`config.mk`:
```
export PLATFORM = asap7
export DESIGN_NAME = mem_wb_stage_flat
export DESIGN_NICKNAME = d
export VERILOG_FILES = /design/src/rtl/cpu_pkg.sv /design/src/rtl/mem_wb_stage_if.sv /design/src/rtl/wb_mux.sv /design/src/rtl/mem_wb_stage.sv /design/src/flat_wrapper.sv
export SDC_FILE = /design/constraint.sdc
export NUM_CORES = 1
export LEC_CHECK = 0
export ABC_CLOCK_PERIOD_IN_PS = 420
export BUFFER_PORTS_ARGS = -buffer_cell BUFx2_ASAP7_75t_R
export CAP_MARGIN = 40
export CELL_PAD_IN_SITES_DETAIL_PLACEMENT = 1
export CELL_PAD_IN_SITES_GLOBAL_PLACEMENT = 1
export CORE_MARGIN = 1
export CORE_UTILIZATION = 38
export CORNER = TC
export CTS_CLUSTER_DIAMETER = 8
export DETAILED_ROUTE_END_ITERATION = 10
export PLACE_DENSITY_LB_ADDON = 0.1
export SLEW_MARGIN = 0
export SYNTH_ARGS = -nofsm -noshare
export SYNTH_HDL_FRONTEND = slang
export SYNTH_HIERARCHICAL = 1
export SYNTH_MINIMUM_KEEP_SIZE = 0
export SYNTH_SLANG_ARGS = --single-unit
```
`constraint.sdc`:
```
# times in ps, capacitances in fF
create_clock -name clk -period 420 [get_ports clk]
set_input_delay 105 -clock clk [delete_from_list [all_inputs] [get_ports clk]]
set_output_delay 105 -clock clk [all_outputs]
set_load 5 [all_outputs]
```
`src/rtl/cpu_pkg.sv`:
```
// Shared types and constants for the RISC-V core pipeline: widths, MEM-stage FSM
// encoding and the EX/MEM control bundle with its bubble value.
package cpu_pkg;

  localparam int XLEN   = 32;
  localparam int REG_AW = 5;

  typedef enum logic {
    RUN  = 1'b0,
    WAIT = 1'b1
  } state_t;

  typedef struct packed {
    logic valid;
    logic reg_write;
    logic mem_read;
    logic mem_write;
    logic mem_to_reg;
  } ctrl_t;

  localparam ctrl_t CTRL_BUBBLE = '0;

  // A write to x0 is never reported, so forwarding from x0 cannot be selected.
  function automatic logic wr_qualify(input ctrl_t c, input logic [REG_AW-1:0] rd);
    return c.valid & c.reg_write & (rd != '0);
  endfunction

endpackage

```
`src/rtl/mem_wb_stage_if.sv`:
```
// Data-memory request/response handshake between the MEM stage (master) and
// the data memory (slave).
interface mem_wb_stage_if #(
  parameter int XLEN = cpu_pkg::XLEN
);

  logic            dmem_req;
  logic            dmem_we;
  logic [XLEN-1:0] dmem_addr;
  logic [XLEN-1:0] dmem_wdata;
  logic            dmem_ready;
  logic [XLEN-1:0] dmem_rdata;

  modport master (
    output dmem_req, dmem_we, dmem_addr, dmem_wdata,
    input  dmem_ready, dmem_rdata
  );

  modport slave (
    input  dmem_req, dmem_we, dmem_addr, dmem_wdata,
    output dmem_ready, dmem_rdata
  );

endinterface

```
`src/rtl/wb_mux.sv`:
```
// Write-back value select: load data when MemtoReg is set, otherwise the ALU
// result carried through the MEM stage.
module wb_mux #(
  parameter int XLEN = cpu_pkg::XLEN
) (
  input  logic            mem_to_reg,
  input  logic [XLEN-1:0] rdata,
  input  logic [XLEN-1:0] alu_result,
  output logic [XLEN-1:0] wb_data
);

  assign wb_data = mem_to_reg ? rdata : alu_result;

endmodule

```
`src/rtl/mem_wb_stage.sv`:
```
// EX/MEM and MEM/WB pipeline registers, data-memory handshake, stall generation
// and forwarding sources. Optional access timeout enabled by MEM_TIMEOUT_EN.
module mem_wb_stage #(
  parameter int XLEN = cpu_pkg::XLEN
`ifdef MEM_TIMEOUT_EN
  , parameter int TIMEOUT_CYCLES = 255
`endif
) (
  input  logic                       clk,
  input  logic                       reset,
  input  logic                       valid_ex,
  input  logic [XLEN-1:0]            ALUResult_ex,
  input  logic [XLEN-1:0]            MemWriteData_ex,
  input  logic [cpu_pkg::REG_AW-1:0] rdAddr_ex,
  input  logic                       RegWrite_ex,
  input  logic                       MemRead_ex,
  input  logic                       MemWrite_ex,
  input  logic                       MemtoReg_ex,
  mem_wb_stage_if.master             dmem,
  output logic                       stall_mem,
  output logic [XLEN-1:0]            ALUResult_mem,
  output logic [cpu_pkg::REG_AW-1:0] rdAddr_mem,
  output logic                       RegWrite_mem,
  output logic [XLEN-1:0]            RegWriteData_wb,
  output logic [cpu_pkg::REG_AW-1:0] rdAddr_wb,
  output logic                       RegWrite_wb
`ifdef MEM_TIMEOUT_EN
  , output logic                     dmem_timeout
`endif
);

  import cpu_pkg::*;

  ctrl_t           ctrl_ex;
  ctrl_t           ctrl_mem;
  logic [XLEN-1:0] wdata_mem;
  logic [XLEN-1:0] wb_value;
  logic            mem_op;
  logic            timeout_hit;
  logic            wb_load;
  state_t          state;

  // NOTE: every variable driven from always_comb gets a default first, so no path leaves it unassigned and no latch is inferred.
  always_comb begin
    ctrl_ex = CTRL_BUBBLE;
    if (valid_ex) begin
      ctrl_ex.valid      = 1'b1;
      ctrl_ex.reg_write  = RegWrite_ex;
      ctrl_ex.mem_read   = MemRead_ex;
      ctrl_ex.mem_write  = MemWrite_ex;
      ctrl_ex.mem_to_reg = MemtoReg_ex;
    end
  end

  // Read+write together falls out as a store because dmem_we follows MemWrite alone.
  assign mem_op           = ctrl_mem.valid & (ctrl_mem.mem_read | ctrl_mem.mem_write);
  assign dmem.dmem_req    = mem_op;
  assign dmem.dmem_we     = ctrl_mem.mem_write;
  assign dmem.dmem_addr   = ALUResult_mem;
  assign dmem.dmem_wdata  = wdata_mem;
  assign RegWrite_mem     = wr_qualify(ctrl_mem, rdAddr_mem);

`ifdef MEM_TIMEOUT_EN
  logic [7:0] wait_cnt;

  assign timeout_hit  = (state == WAIT) & ~dmem.dmem_ready
                      & (wait_cnt == 8'(TIMEOUT_CYCLES));
  assign dmem_timeout = timeout_hit;

  // Holds n during the n-th cycle spent in WAIT; zero whenever the FSM is in RUN.
  always_ff @(posedge clk or posedge reset) begin
    if (reset) begin
      wait_cnt <= '0;
    end else if (stall_mem) begin
      wait_cnt <= wait_cnt + 8'd1;
    end else begin
      wait_cnt <= '0;
    end
  end
`else
  logic state_unused;

  assign timeout_hit  = 1'b0;
  // Without the timeout the FSM state has no consumer inside this block.
  assign state_unused = (state == WAIT);
`endif

  assign stall_mem = mem_op & ~dmem.dmem_ready & ~timeout_hit;
  assign wb_load   = ~stall_mem & ~timeout_hit;

  always_ff @(posedge clk or posedge reset) begin
    if (reset) begin
      state <= RUN;
    end else begin
      case (state)
        RUN:     if (mem_op & ~dmem.dmem_ready) state <= WAIT;
        WAIT:    if (dmem.dmem_ready | timeout_hit) state <= RUN;
        default: state <= RUN;
      endcase
    end
  end

  // NOTE: sequential state is assigned with <= so every register samples pre-edge values regardless of block order.
  always_ff @(posedge clk or posedge reset) begin
    if (reset) begin
      ctrl_mem      <= CTRL_BUBBLE;
      ALUResult_mem <= '0;
      wdata_mem     <= '0;
      rdAddr_mem    <= '0;
    end else if (!stall_mem) begin
      ctrl_mem      <= ctrl_ex;
      ALUResult_mem <= ALUResult_ex;
      wdata_mem     <= MemWriteData_ex;
      rdAddr_mem    <= rdAddr_ex;
    end
  end

  wb_mux #(.XLEN(XLEN)) u_wb_mux (
    .mem_to_reg (ctrl_mem.mem_to_reg),
    .rdata      (dmem.dmem_rdata),
    .alu_result (ALUResult_mem),
    .wb_data    (wb_value)
  );

  // A stalled or abandoned access sends a bubble so the register file is never written twice.
  always_ff @(posedge clk or posedge reset) begin
    if (reset) begin
      RegWriteData_wb <= '0;
      rdAddr_wb       <= '0;
      RegWrite_wb     <= 1'b0;
    end else if (wb_load) begin
      RegWriteData_wb <= wb_value;
      rdAddr_wb       <= rdAddr_mem;
      RegWrite_wb     <= RegWrite_mem;
    end else begin
      RegWrite_wb     <= 1'b0;
    end
  end

endmodule

```
`src/flat_wrapper.sv`:
```
// flat-port wrapper written by rule: the top's interface ports become plain ports
module mem_wb_stage_flat import cpu_pkg::*;
#(
  parameter int XLEN = cpu_pkg::XLEN

)
  (clk, reset, valid_ex, ALUResult_ex, MemWriteData_ex, rdAddr_ex, RegWrite_ex, MemRead_ex, MemWrite_ex, MemtoReg_ex, stall_mem, ALUResult_mem, rdAddr_mem, RegWrite_mem, RegWriteData_wb, rdAddr_wb, RegWrite_wb, dmem_dmem_req, dmem_dmem_we, dmem_dmem_addr, dmem_dmem_wdata, dmem_dmem_ready, dmem_dmem_rdata);
  mem_wb_stage_if #(.XLEN(XLEN)) dmem_i ();
  input  logic clk;
  input  logic reset;
  input  logic valid_ex;
  input  logic [XLEN-1:0] ALUResult_ex;
  input  logic [XLEN-1:0] MemWriteData_ex;
  input  logic [cpu_pkg::REG_AW-1:0] rdAddr_ex;
  input  logic RegWrite_ex;
  input  logic MemRead_ex;
  input  logic MemWrite_ex;
  input  logic MemtoReg_ex;
  output logic stall_mem;
  output logic [XLEN-1:0] ALUResult_mem;
  output logic [cpu_pkg::REG_AW-1:0] rdAddr_mem;
  output logic RegWrite_mem;
  output logic [XLEN-1:0] RegWriteData_wb;
  output logic [cpu_pkg::REG_AW-1:0] rdAddr_wb;
  output logic RegWrite_wb;
  output wire logic [$bits(dmem_i.dmem_req)-1:0] dmem_dmem_req;
  output wire logic [$bits(dmem_i.dmem_we)-1:0] dmem_dmem_we;
  output wire logic [$bits(dmem_i.dmem_addr)-1:0] dmem_dmem_addr;
  output wire logic [$bits(dmem_i.dmem_wdata)-1:0] dmem_dmem_wdata;
  input wire logic [$bits(dmem_i.dmem_ready)-1:0] dmem_dmem_ready;
  input wire logic [$bits(dmem_i.dmem_rdata)-1:0] dmem_dmem_rdata;
  assign dmem_dmem_req = dmem_i.dmem_req;
  assign dmem_dmem_we = dmem_i.dmem_we;
  assign dmem_dmem_addr = dmem_i.dmem_addr;
  assign dmem_dmem_wdata = dmem_i.dmem_wdata;
  assign dmem_i.dmem_ready = dmem_dmem_ready;
  assign dmem_i.dmem_rdata = dmem_dmem_rdata;
  mem_wb_stage #(.XLEN(XLEN)) u_core (.clk(clk), .reset(reset), .valid_ex(valid_ex), .ALUResult_ex(ALUResult_ex), .MemWriteData_ex(MemWriteData_ex), .rdAddr_ex(rdAddr_ex), .RegWrite_ex(RegWrite_ex), .MemRead_ex(MemRead_ex), .MemWrite_ex(MemWrite_ex), .MemtoReg_ex(MemtoReg_ex), .dmem(dmem_i), .stall_mem(stall_mem), .ALUResult_mem(ALUResult_mem), .rdAddr_mem(rdAddr_mem), .RegWrite_mem(RegWrite_mem), .RegWriteData_wb(RegWriteData_wb), .rdAddr_wb(rdAddr_wb), .RegWrite_wb(RegWrite_wb));
endmodule
```
==> flow_summary.ini <==
[timing]
period_share_pct = 80.70
skew_ps = 5.248
final_hold_viol_count = 0
relSlewSlack_pct = 41.81
worst_pin_slew_ps = 186.2
setup_tns_ps = 0
drv_slew = 0
period_minus_slack_ps = 338.9
rsz0062_at_grt = false
setup_viol = 0
fmax_mhz = 2951

[placement]
gp_congestion = 0.5442
hpwl_um = 1435
numPortBuffers = 251

[logic_synthesis]
syn-instance-count = 580
synth_seq_cells = 112
syn_avg_cell_area_sq_um = 0.1358
synth_fa_ha_area_share_pct = 0
yosysWarnings = 34
synthXorXnorAreaFrac_pct = 0
synth_comb_area_leader = compound AO/OA/AOI/OAI gates
yosysSeqAreaShare_pct = 53.90
yosysUniqueCellTypes = 20
synth-simple-area-share_pct = 16.27
syn_area_sq_um = 78.78
synth_compound_area_share_pct = 16.86

[grt]
grt_usage_pct = 9.065
grt-ovfl-total = 0
grt_max_degree = 118
grt_pass1_wl_um = 3065
grt_pass1_vias = 6041

[cts]
cts_sinks = 112
cts.clk_slew.worst_paths_ps = 33
clock_latency_ps = 68
cts_setup_buffers = 0
post_cts_resized = 0
root_buffer = BUFx4
cts_max_level = 3
cts_buffers = 9
clk_path_buf_depth = 2
holdBufCountCts = 0
cts_tree = done

[pwr]
intPower_uw = 459.2
powerDensity_mw_per_mm2 = 7286
clkPwrFrac_pct = 22.1
combPwrFrac_pct = 36.8
leakagePower_uw = 0.07245
totalPowerFinal_uw = 747.5
p_sw_uw = 288.2
irDropWorstVdd_uv = 2735
power_frac_seq_pct = 41.1
p_sw_share_pct = 38.56

[worst_setup_path]
critPathRequiredTime_ps = 315
crit_slowest_cell = DFFASRHQNx1
max_stage_delay_ps = 66
crit_type = register to output pin
crit_arrival_ps = 234
worstPathCellList = AND5x1, OR3x1, INVx1, BUFx2
critPathBufInv = 2
path_delay_family = flip-flops
cp-start-kind = register
crit_path_max_fanout = 2
critPathCaptureType = output pin

[final_layout]
antenna_cells = 0
drive_above_1_share_pct = 49.33
final_common_cell = BUFx2
layout_common_cells = BUFx2 (252), AND2x2 (133), INVx1 (113)
num-nets-final = 1006
synthToLayoutAreaGrowth_pct = 30.22

[floorplanning]
coreArea_sq_um = 205.5
start_util_pct = 38.32
io_pins = 252
dieArea_sq_um = 268.9
num_rows = 53
fp.dieW_um = 16.40
fp.dieH_um = 16.40

[route]
drt_wl_total_um = 1972
dr.pass1.iters = 3
viasPerCell = 5.773
drt_iter0_drc = 113
num_vias = 5819
ant_nets = 0
drc = 0
wire_per_inst_um = 1.956

[flow_run]
cap_violations = 0

[worst_hold_path]
min_path_type = primary input to register

[run_status]
status = finished, final reports clean
==> cell type report <==
class | count | area (sq um)
fillers | 1516 | 103.0
clock inverters | 5 | 0.6707
inverters | 116 | 5.147
tie cells | 112 | 4.899
well taps | 106 | 3.091
clock buffers | 11 | 1.196
multi-input cells | 290 | 26.10
repair buffers | 256 | 19.03
flip-flops and latches | 112 | 42.46
==> per-layer routing <==
metal  global-route usage (%)  vias to the layer above  wire length [um]
M1                          -                     2242                 -
M2                      19.12                     3064               704
M3                      16.82                      360               877
M4                      4.607                      153               241
M5                      4.489                        0               150
M6                          0                        0                 0
M7                          0                        -                 0
==> cell usage after synthesis, drive strengths merged <==
cell | count | area share [%]
AND2 | 133 | 15
AND3 | 4 | 0.44
AND5 | 1 | 0.15
AO21 | 137 | 16
AO211 | 1 | 0.30
AOI21 | 1 | 0.15
BUF | 61 | 6.4
DFFASRHQN | 112 | 54
INV | 116 | 6.5
NAND2 | 5 | 0.56
OA21 | 5 | 0.65
OR2 | 1 | 0.11
OR3 | 1 | 0.11
OR4 | 1 | 0.13
TIEHI | 1 | 0.056
==> power groups by stage <==
stage               sequential (uW)  clock, uW  combinational (uW)
floorplan                       315          0                 206
global placement                315          0                 274
detailed placement              316          0                 276
CTS                             308        169                 277
global route                    309        178                 288
finish                          308        165                 275
==> stage by stage <==
| step | cells | cell area, sq um | setup slack, ps | hold slack (ps) | util (%) |
|---|---|---|---|---|---|
| finish | 1008 | 102.6 | 81.08 | 50.47 | 49.91 |
| global route | 1008 | 102.6 | 69.10 | 43.01 | 49.91 |
| CTS | 1008 | 102.6 | 76.38 | 47.31 | 49.91 |
| detailed placement | 992 | 100.7 | 100.9 | 71.54 | 49.00 |
| global placement | 992 | 100.7 | 102.7 | 70.87 | 49.00 |
| floorplan | 691 | 83.63 | 15.73 | 68.37 | - |
==> cells by family (layout without fill, tap and decap cells) <==
kind of cell           count (synthesis)  in the layout
buffers and inverters                177            388
AND/OR/NAND/NOR                      146            146
AO/OA/AOI/OAI                        144            144
flip-flops                           112            112
other                                  1            112
==> path summary, 6_finish.rpt <==
check / start / end / slack [ps] / depth (start not counted)
max: u_core/rdAddr_mem[3] / RegWrite_mem / 81 / 4
min: MemWriteData_ex[20] / u_core/dmem.dmem_wdata[20] / 50 / 2
max reg2reg: u_core/ctrl_mem[4] / u_core/RegWriteData_wb[17] / 118 / 5
min reg2reg: u_core/ctrl_mem[3] / u_core/RegWrite_wb / 65 / 2
max in group asynchronous: reset / u_core/dmem.dmem_wdata[24] / 247 / 3
min in group asynchronous: reset / u_core/ALUResult_mem[13] / 65 / 2
==> registers in the layout, summed over array words and instances (netlist names) <==
signal	cells
u_core/ALUResult_mem	32
u_core/RegWriteData_wb	32
u_core/dmem.dmem_wdata	32
u_core/rdAddr_mem	5
u_core/rdAddr_wb	5
u_core/ctrl_mem	4
u_core/RegWrite_wb	1
u_core/dmem.dmem_we	1
(Power assumes the default switching activity.)
